**src/rtl/module_leds_driver_if.sv**
```systemverilog
// LED driver bus: the logical pattern and mode controls go in, and the
// physical LED pins and blink tick come out.
interface module_leds_driver_if #(
  parameter int N_LEDS   = 6,
  parameter int PWM_BITS = 4
);
  logic [N_LEDS-1:0]   binario;
  logic [1:0]          modo;
  logic [PWM_BITS-1:0] brillo;
  logic                error_i;
  logic                tick_o;
  logic [N_LEDS-1:0]   led;

  // Side that supplies the pattern and controls (decoder / top level).
  modport master (
    output binario, modo, brillo, error_i,
    input  tick_o, led
  );

  // LED driver side.
  modport slave (
    input  binario, modo, brillo, error_i,
    output tick_o, led
  );
endinterface

```
**src/rtl/module_leds_driver.sv**
```systemverilog
// LED output stage: direct, blink, PWM-dimmed and chase modes, plus an
// error-flash override. Every output is registered, so the pins change
// one cycle after the inputs are sampled.
module module_leds_driver #(
  parameter int N_LEDS     = 6,
  parameter int ACTIVE_LOW = 1,
  parameter int CLK_HZ     = 27_000_000,
  parameter int BLINK_HZ   = 2,
  parameter int PWM_BITS   = 4
) (
  input  logic                  clk,
  input  logic                  rst,
  module_leds_driver_if.slave   bus
);

  localparam int BLINK_DIV = CLK_HZ / (2 * BLINK_HZ);
  localparam int PRE_W     = (BLINK_DIV > 1) ? $clog2(BLINK_DIV) : 1;
  localparam int POS_W     = (N_LEDS > 1) ? $clog2(N_LEDS) : 1;
  localparam logic [PRE_W-1:0] PRE_LAST = PRE_W'(BLINK_DIV - 1);
  localparam logic [POS_W-1:0] POS_LAST = POS_W'(N_LEDS - 1);
  localparam logic [N_LEDS-1:0] LED_OFF = (ACTIVE_LOW != 0) ? '1 : '0;

  logic [PRE_W-1:0]    presc_reg;
  logic                phase_reg;
  logic                tick_reg;
  logic [PWM_BITS-1:0] pwm_cnt_reg;
  logic [POS_W-1:0]    pos_reg;
  logic [1:0]          modo_prev_reg;
  logic [N_LEDS-1:0]   led_reg;

  logic                terminal;
  logic                entering_chase;
  logic                pwm_on;
  logic [N_LEDS-1:0]   onehot_next;
  logic [N_LEDS-1:0]   pattern_next;

  assign terminal       = (presc_reg == PRE_LAST);
  assign entering_chase = (bus.modo == 2'b11) && (modo_prev_reg != 2'b11);
  // All-ones duty means fully on, so the last PWM slot is not lost.
  assign pwm_on         = (pwm_cnt_reg < bus.brillo) || (&bus.brillo);

  // On the cycle chase mode is entered, show bit 0 rather than a stale position.
  generate
    for (genvar gi = 0; gi < N_LEDS; gi++) begin : g_onehot
      assign onehot_next[gi] = entering_chase ? (gi == 0) : (pos_reg == POS_W'(gi));
    end
  endgenerate

  // Logical pattern (1 = lit) for the current inputs and timing state.
  always_comb begin
    pattern_next = '0;
    if (bus.error_i) begin
      pattern_next = phase_reg ? '0 : '1;
    end else begin
      case (bus.modo)
        2'b00:   pattern_next = bus.binario;
        2'b01:   pattern_next = phase_reg ? '0 : bus.binario;
        2'b10:   pattern_next = pwm_on ? bus.binario : '0;
        default: pattern_next = onehot_next;
      endcase
    end
  end

  // Free-running blink prescaler, phase flip-flop, tick pulse and PWM counter.
  always_ff @(posedge clk) begin
    if (rst) begin
      presc_reg   <= '0;
      phase_reg   <= 1'b0;
      tick_reg    <= 1'b0;
      pwm_cnt_reg <= '0;
    end else begin
      presc_reg   <= terminal ? '0 : presc_reg + 1'b1;
      phase_reg   <= terminal ? ~phase_reg : phase_reg;
      tick_reg    <= terminal;
      pwm_cnt_reg <= pwm_cnt_reg + 1'b1;
    end
  end

  // Chase position: frozen during error flash, restarted on entering chase mode.
  always_ff @(posedge clk) begin
    if (rst) begin
      pos_reg       <= '0;
      modo_prev_reg <= 2'b00;
    end else begin
      modo_prev_reg <= bus.modo;
      if (!bus.error_i) begin
        if (entering_chase) begin
          pos_reg <= '0;
        end else if ((bus.modo == 2'b11) && terminal) begin
          pos_reg <= (pos_reg == POS_LAST) ? '0 : pos_reg + 1'b1;
        end
      end
    end
  end

  // Output register with board polarity applied.
  always_ff @(posedge clk) begin
    if (rst) begin
      led_reg <= LED_OFF;
    end else begin
      led_reg <= (ACTIVE_LOW != 0) ? ~pattern_next : pattern_next;
    end
  end

  assign bus.led    = led_reg;
  assign bus.tick_o = tick_reg;

endmodule
```
**src/flat_wrapper.sv**
```systemverilog
// flat-port wrapper written by rule: the top's interface ports become plain ports
module module_leds_driver_flat 
#(
  parameter int N_LEDS     = 6,
  parameter int ACTIVE_LOW = 1,
  parameter int CLK_HZ     = 27_000_000,
  parameter int BLINK_HZ   = 2,
  parameter int PWM_BITS   = 4
)
  (clk, rst, bus_binario, bus_modo, bus_brillo, bus_error_i, bus_tick_o, bus_led);
  module_leds_driver_if #(.N_LEDS(N_LEDS), .PWM_BITS(PWM_BITS)) bus_i ();
  input  logic clk;
  input  logic rst;
  input wire logic [$bits(bus_i.binario)-1:0] bus_binario;
  input wire logic [$bits(bus_i.modo)-1:0] bus_modo;
  input wire logic [$bits(bus_i.brillo)-1:0] bus_brillo;
  input wire logic [$bits(bus_i.error_i)-1:0] bus_error_i;
  output wire logic [$bits(bus_i.tick_o)-1:0] bus_tick_o;
  output wire logic [$bits(bus_i.led)-1:0] bus_led;
  assign bus_i.binario = bus_binario;
  assign bus_i.modo = bus_modo;
  assign bus_i.brillo = bus_brillo;
  assign bus_i.error_i = bus_error_i;
  assign bus_tick_o = bus_i.tick_o;
  assign bus_led = bus_i.led;
  module_leds_driver #(.N_LEDS(N_LEDS), .ACTIVE_LOW(ACTIVE_LOW), .CLK_HZ(CLK_HZ), .BLINK_HZ(BLINK_HZ), .PWM_BITS(PWM_BITS)) u_core (.clk(clk), .rst(rst), .bus(bus_i));
endmodule
```
**config.mk**
```make
export PLATFORM = ihp-sg13g2
export DESIGN_NAME = module_leds_driver_flat
export DESIGN_NICKNAME = d
export VERILOG_FILES = /design/src/rtl/module_leds_driver_if.sv /design/src/rtl/module_leds_driver.sv /design/src/flat_wrapper.sv
export SDC_FILE = /design/constraint.sdc
export NUM_CORES = 1
export LEC_CHECK = 0
export BUFFER_PORTS_ARGS = -buffer_cell sg13g2_buf_4
export CAP_MARGIN = 10
export CORE_MARGIN = 18
export CORE_UTILIZATION = 58
export DETAILED_ROUTE_END_ITERATION = 7
export PLACE_DENSITY = 0.82
export SYNTH_ARGS = -nofsm -noshare
export SYNTH_HDL_FRONTEND = slang
export SYNTH_SLANG_ARGS = --single-unit
```
**constraint.sdc**
```tcl
create_clock -name clk -period 1.65 [get_ports clk]
set_input_delay 0.33 -clock clk [delete_from_list [all_inputs] [get_ports clk]]
set_output_delay 0.33 -clock clk [all_outputs]
set_load 0.05 [all_outputs]
```
==> results of run 1 <==
## cell families (layout without fill, tap and decap cells)
kind of cell	Yosys count	in the layout	share of synthesized area (%)
compound gates	27	27	7.50
simple gates	110	110	26.2
mux	1	1	0.478
buf+inv	16	46	4.06
other cells	1	40	0.191
flops	40	40	51.6
xor+xnor	26	26	9.94
## worst max-delay path: stages (launching register included)
cell      delay, ns
dfrbpq_1       0.25
nor4_1         0.25
nand3_1        0.15
nor3_1         0.15
or2_1          0.16
buf_1          0.17
nor2_1         0.08
## layer usage
layer / share of wire (%) / track usage, % / vias to the layer above
Metal1: - / - / 893
Metal4: 2.1 / 0 / 0
Metal5: 0 / 0 / -
Metal2: 58 / 17.5 / 677
Metal3: 40 / 8.03 / 32
## cell type report
| cell class | instances | area, sq um |
|---|---|---|
| inverters | 7 | 38.1 |
| repair buffers | 30 | 370 |
| flip-flops and latches | 40 | 1960 |
| multi-input cells | 164 | 1670 |
| tie cells | 40 | 290 |
| fillers | 312 | 1940 |
| clock buffers | 9 | 131 |
## power by group
part	switching, W	internal [W]	total, W
combinational	0.0000794	0.0000536	0.000133
clock	0.000207	0.000200	0.000407
sequential	0.0000126	0.00134	0.00135
total	0.000299	0.00159	0.00189
## placed cells by master, fill, tap and decap left out
cell	n
buf_4	30
and3_1	5
a21oi_1	7
buf_1	9
xnor2_1	10
a221oi_1	4
nor4_1	5
tiehi	40
or2_1	2
mux2_1	1
nor2_1	33
a22oi_1	1
a21oi_2	1
inv_1	7
nor2b_1	5
nand2b_1	3
nor3_1	7
and4_1	5
xor2_1	16
nand3b_1	1
a21o_1	3
dfrbpq_1	40
o21ai_1	11
nand4_1	11
and2_1	7
nand3_1	14
nand2_1	12
## worst paths after layout
check | cells past startpoint | start | slack [ns] | to
worst min-delay path | 2 | bus_binario[1] | 0.25 | u_core.bus.led[1]
worst min register to register | 1 | u_core.pwm_cnt_reg[0] | 0.32 | u_core.pwm_cnt_reg[0]
worst max-delay path | 6 | u_core.presc_reg[16] | 0.31 | u_core.presc_reg[18]
worst max register to register | 6 | u_core.presc_reg[16] | 0.31 | u_core.presc_reg[18]
## synth_stat cells, types with 2 or more instances
master    instances
a21o_1            3
a21oi_1           7
a221oi_1          4
and2_1            7
and3_1            5
and4_1            5
buf_1             5
buf_8             3
dfrbpq_1         40
inv_1             7
nand2_1          12
nand2b_1          3
nand3_1          14
nand4_1          11
nor2_1           33
nor2b_1           5
nor3_1            7
nor4_1            5
o21ai_1          11
or2_1             2
xnor2_1          10
xor2_1           16
## per-stage QoR
step / util (%) / total power, W
2_1_floorplan: - / 0.00145
3_3_place_gp: 67.7 / 0.00150
3_5_place_dp: 67.7 / 0.00150
4_1_cts: 69.7 / 0.00190
5_1_grt: 69.7 / 0.00196
6_report: 69.7 / 0.00189
==> impl_metrics.ini, run 1 <==
[status]
status = completed

[synthesis]
ys_seq_area_share_pct = 51.6
netlist.area_leader.share_pct = 51.6
synth-seq-cells = 40
avgSynthCellArea_sq_um = 17.2
synth_top_area_cell = dfrbpq_1
synth_ff_type = dfrbpq_1
netlist_area_sq_um = 3800
synthTopCellsByArea = dfrbpq_1, nor2_1, xor2_1
syn-instance-count = 221
yosys_warnings = 1
ys_types = 28

[power]
p_leak_nw = 141
ir_drop_mv = 1.92
powerDensity_nw_per_um2 = 424

[finish]
final_area_sq_um = 4460
diodes = 0
nets = 307
final_layout_size_suffix_gt1_share_pct = 10.7
largest_reg_flops = 23
syn2layout_area_growth_pct = 17.6
final_cells = 290

[global_route]
grt_pass1_wl_mm = 9.24
grt-ovfl-total = 0
grt_pass1_vias = 1580
antenna_found_initial = 0
grt_usage_pct = 6.05
grt_max_degree = 9

[timing]
tns_ns = 0
fin_skew_ns = 0.00345
setup_viol = 0
max_clock_freq_mhz = 746
grt_setup_unrepaired = no
hold_viol_final = 0
fin_crit_ns = 1.34
whs_ns = 0.250
period_share_pct = 81.2
tightestPinTransition_ns = 0.295
relSlewSlack_pct = 88.2
finalWorstSetupSlack_ns = 0.310
slew_viol_final = 0
drv_fanout = 0

[worst_setup_path]
arrival_ns = 1.45
critPathKind = register to register
required_ns = 1.76
cp_max_fo = 8
end_kind = register
startpoint_type = register

[route]
viasPerCell = 5.52
vias = 1602
antenna_left = 0
drt_wl_total_mm = 5.68
dr.first_iter.drc_count = 93
wl_metal4_um = 120
dr.pass1.iters = 4
metal3_length_mm = 2.26
drcViolationCount = 0
wl_per_cell_um = 19.6
metal2Wirelength_mm = 3.30

[cts]
postCtsSetupBuffers = 0
clk_pin_slew_ns = 0.04
clock-sinks = 40
clk_path_buf_depth = 2
numCtsBuffers = 9
hold_buffers = 0
cts_resized = 0
root_buffer = buf_4
insertion_delay_ns = 0.23
cts_tree = built
cts_max_level = 3

[placement]
dp_cells = 281
numPortBuffers = 21
place.gp.congestion = 0.470
pre_cts_ws_ns = 0.312
post_dp_cell_area_sq_um = 4330
hpwl_mm = 4.44

[floorplan]
die_y_um = 117
die_area_sq_um = 13700
initial_core_util_pct = 59.3
taps = 0
rows = 21
io_pins = 22
core_sq_um = 6400
die_w_um = 117

[hold_path]
worstHoldPathType = input pin to register

[run]
cap_violations = 0
(Power assumes the default switching activity.)
==> run 2: changes to the inputs <==
clock period = 1.35 ns   (was 1.65 ns; I/O delays follow)
==> run 2 against run 1 <==
  * Final cell count is 0.69% higher
  * Clock power rose by 22%
  * Sequential share of layout area is 0.25 points lower
  * Critical endpoint is now u_core.presc_reg[11]
==> impl_metrics.ini, run 2 (synthesis gave the netlist of run 1 again) <==
[worst_setup_path]
arrival_ns = 1.35
path_cells = and4_1 > nand4_1 > nor3_1 > or2_1 > buf_2 > nor2_1
crit_slowest_cell = dfrbpq_1
cp_max_fo = 7
required_ns = 1.46
cpPeakStageDelay_ns = 0.23
end_kind = register
startpoint_type = register
critPathKind = register to register

[finish]
multiInputGateArea_sq_um = 1680
largest_reg_flops = 23
mostFrequentLayoutCells = dfrbpq_1, tiehi, nor2_1, buf_4, xor2_1
final_layout_size_suffix_gt1_share_pct = 12.3
nets = 309
seq_area_sq_um = 1960
fillers = 312
diodes = 0
syn2layout_area_growth_pct = 18.3

[hold_path]
worstHoldPathType = input pin to register

[power]
p_leak_nw = 140
powerDensity_nw_per_um2 = 514
power_w = 0.00231
ir_drop_mv = 4.05

[timing]
setup_viol = 0
period_share_pct = 92.2
fin_skew_ns = 0.00491
tns_ns = 0
grt_setup_unrepaired = no
fin_crit_ns = 1.24
slew_viol_final = 0
relSlewSlack_pct = 88.8
max_clock_freq_mhz = 804
hold_viol_final = 0
drv_fanout = 0
tightestPinTransition_ns = 0.281

[floorplan]
initial_core_util_pct = 59.3
die_area_sq_um = 13700
rows = 21
taps = 0
core_sq_um = 6400
die_y_um = 117
io_pins = 22
die_w_um = 117

[global_route]
antenna_found_initial = 0
grt_max_degree = 9
grt_usage_pct = 5.96
grt_pass1_wl_mm = 9.10
grt-ovfl-total = 0
grt_pass1_vias = 1571

[cts]
clock-sinks = 40
root_buffer = buf_4
cts_max_level = 3
insertion_delay_ns = 0.23
clk_path_buf_depth = 2
cts_tree = built
clk_pin_slew_ns = 0.04
numCtsBuffers = 9

[route]
drt_wl_total_mm = 5.43
dr.pass1.iters = 4
dr.first_iter.drc_count = 63
viasPerCell = 5.52
drcViolationCount = 0
vias = 1612
antenna_left = 0
wl_per_cell_um = 18.6

[placement]
numPortBuffers = 21
hpwl_mm = 4.18
place.gp.congestion = 0.467

[status]
status = completed

[run]
cap_violations = 0
[run 2: cell types whose count changed in the layout (fill, tap and decap cells not counted), sizes merged]
cell  delta
buf      +2
[run 2: worst paths after layout]
check	cells after the start	from	end	slack [ns]
max reg2reg	6	u_core.presc_reg[11]	u_core.presc_reg[11]	0.11
max	6	u_core.presc_reg[11]	u_core.presc_reg[11]	0.11
min	2	bus_binario[4]	u_core.bus.led[4]	0.19
min reg2reg	1	u_core.pwm_cnt_reg[0]	u_core.pwm_cnt_reg[0]	0.32
[run 2: metrics by stage]
step / util [%] / setup WS [ns] / hold slack, ns / cells / area (sq um)
2_1_floorplan: - / 0.206 / 0.283 / 260 / 4080
3_3_place_gp: 68.0 / 0.138 / 0.306 / 283 / 4350
3_5_place_dp: 68.0 / 0.106 / 0.306 / 283 / 4350
4_1_cts: 70.1 / 0.0781 / 0.176 / 292 / 4490
5_1_grt: 70.1 / 0.00406 / 0.159 / 292 / 4490
6_report: 70.1 / 0.106 / 0.188 / 292 / 4490
[run 2: per-layer routing]
| layer | track usage (%) | wire length, um |
|---|---|---|
| Metal2 | 16.6 | 3030 |
| Metal3 | 8.32 | 2220 |
| Metal4 | 0 | 184 |
| Metal5 | 0 | 0 |
[run 2: repair_timing]
item                       4_1_cts  5_1_grt
gates resized for setup          0        1
setup endpoints to repair        0        4
hold buffers                     0        0
setup buffers                    0        0
[run 2: cell type report]
cell class,count,area share [%]
clock buffers,9,2.91
inverters,7,0.849
multi-input cells,164,37.4
flip-flops and latches,40,43.7
tie cells,40,6.47
repair buffers,32,8.73
[run 2: report_power, final]
part,total (W),internal (W),switching [W]
clock,0.000495,0.000244,0.000251
sequential,0.00165,0.00164,0.0000151
combinational,0.000161,0.0000660,0.0000951
[run 2: critical path, delay by kind of cell, from the launching register on]
family,cells,cell delay (ns)
buffers and inverters,1,0.14
DFF,1,0.23
and+or+nand+nor,5,0.77
==> run 3: changes to the inputs <==
CORE_UTILIZATION = 59   (was 58)
PLACE_DENSITY = 0.83   (was 0.82)
clock period = 1.5 ns   (was 1.35 ns; I/O delays follow)
==> run 3 against run 2 <==
  * Non-clock buffer count down 3
  * Power decreased by 10%
  * Setup slack better by 0.093 ns
  * Sequential power down 9.7%
  * Global-route usage is essentially flat
  * Largest cell class unchanged
  * Highest routed layer unchanged
==> impl_metrics.ini, run 3 (synthesis gave the netlist of run 1 again) <==
[status]
status = completed

[worst_setup_path]
reg2regPathDepth = 6
timing.rr.start = u_core.presc_reg[11]
cp_top_family = simple AND/OR/NAND/NOR gates
startpoint_type = register
critPathKind = register to register
end_kind = register
crit_slowest_cell = dfrbpq_1
r2r_slack_ns = 0.20
required_ns = 1.60
cpPeakStageDelay_ns = 0.22
crit_buf_inv = 1
arrival_ns = 1.40
worstReg2RegEnd = u_core.presc_reg[19]
path_cells = and4_1 > nand4_1 > nor3_1 > or2_1 > buf_1 > nor2_1
cp_max_fo = 8

[power]
ir_drop_mv = 2.90
power_w = 0.00207
powerDensity_nw_per_um2 = 465
p_leak_nw = 116

[hold_path]
hold-path-endpoint = u_core.bus.led[4]
worstHoldPathType = input pin to register
hold_depth = 2
min_from = bus_binario[4]

[floorplan]
die_y_um = 116
rows = 20
io_pins = 22
core_sq_um = 6020
die_w_um = 116
initial_core_util_pct = 63.0
die_area_sq_um = 13500
taps = 0

[timing]
relSlewSlack_pct = 86.9
tns_ns = 0
period_share_pct = 86.8
drv_fanout = 0
slew_viol_final = 0
fin_crit_ns = 1.30
hold_viol_final = 0
fin_skew_ns = 0.00459
setup_viol = 0
finalWorstSetupSlack_ns = 0.199
grt_setup_unrepaired = no
max_clock_freq_mhz = 768
tightestPinTransition_ns = 0.328
whs_ns = 0.224

[placement]
place.gp.congestion = 0.478
numPortBuffers = 21
pre_cts_ws_ns = 0.197
dp_cells = 280
hpwl_mm = 4.12

[cts]
hold_buffers = 0
cts_max_level = 3
clk_pin_slew_ns = 0.04
postCtsSetupBuffers = 0
numCtsBuffers = 9
cts_resized = 0
root_buffer = buf_4
insertion_delay_ns = 0.22
cts_tree = built
clk_path_buf_depth = 2
clock-sinks = 40

[global_route]
grt_pass1_wl_mm = 9.09
antenna_found_initial = 0
grt_usage_pct = 5.93
grt_max_degree = 9
grt_pass1_vias = 1578
grt-ovfl-total = 0

[route]
dr.pass1.iters = 5
drcViolationCount = 0
drt_wl_total_mm = 5.41
vias = 1617
dr.first_iter.drc_count = 83
wl_per_cell_um = 18.7
antenna_left = 0
viasPerCell = 5.60

[finish]
mostFrequentLayoutCells = dfrbpq_1, tiehi, nor2_1, buf_4, xor2_1
diodes = 0
final_layout_size_suffix_gt1_share_pct = 10.7
nets = 306
syn2layout_area_growth_pct = 17.4
final_cells = 289
largest_reg_flops = 23

[run]
cap_violations = 0
## run 3: cell types whose count changed in the layout (fill, tap and decap cells not counted)
cell / delta
buf_1: +1
buf_2: -4
nor2_1: +1
nor2_2: -1
## run 3: worst max path at each step
stage / startpoint / endpoint / slack [ns] / depth (start not counted)
after floorplan: u_core.presc_reg[13] / u_core.pos_reg[0] / 0.36 / 6
after global placement: u_core.presc_reg[13] / u_core.presc_reg[20] / 0.24 / 6
after detailed placement: u_core.presc_reg[16] / u_core.presc_reg[19] / 0.20 / 6
after CTS: u_core.presc_reg[16] / u_core.presc_reg[16] / 0.18 / 6
after global routing: u_core.presc_reg[16] / u_core.presc_reg[16] / 0.04 / 6
final: u_core.presc_reg[11] / u_core.presc_reg[19] / 0.20 / 6
## run 3: layout make-up
| cell class | instances | area (sq um) |
|---|---|---|
| sequential | 40 | 1960 |
| multi-input combinational | 164 | 1670 |
| fill | 291 | 1570 |
| timing repair buffer | 29 | 363 |
| tie | 40 | 290 |
| clock buffer | 9 | 131 |
| inverter | 7 | 38.1 |
## run 3: power breakdown
group          internal (W)  switching, W
registers           0.00147     0.0000131
clock network      0.000220      0.000222
logic             0.0000590     0.0000867
## run 3: through the flow
| step | utilization, % | cell area, sq um |
|---|---|---|
| floorplan | - | 4080 |
| global placement | 71.8 | 4330 |
| detailed placement | 71.8 | 4330 |
| CTS | 74.0 | 4460 |
| global route | 74.0 | 4460 |
| finish | 74.0 | 4460 |
## run 3: metal layers
layer | vias up | routed length, um | global-route usage [%]
Metal1 | 893 | - | -
Metal4 | 0 | 120 | 0
Metal5 | - | 0 | 0
Metal2 | 702 | 2990 | 16.0
Metal3 | 22 | 2300 | 8.68
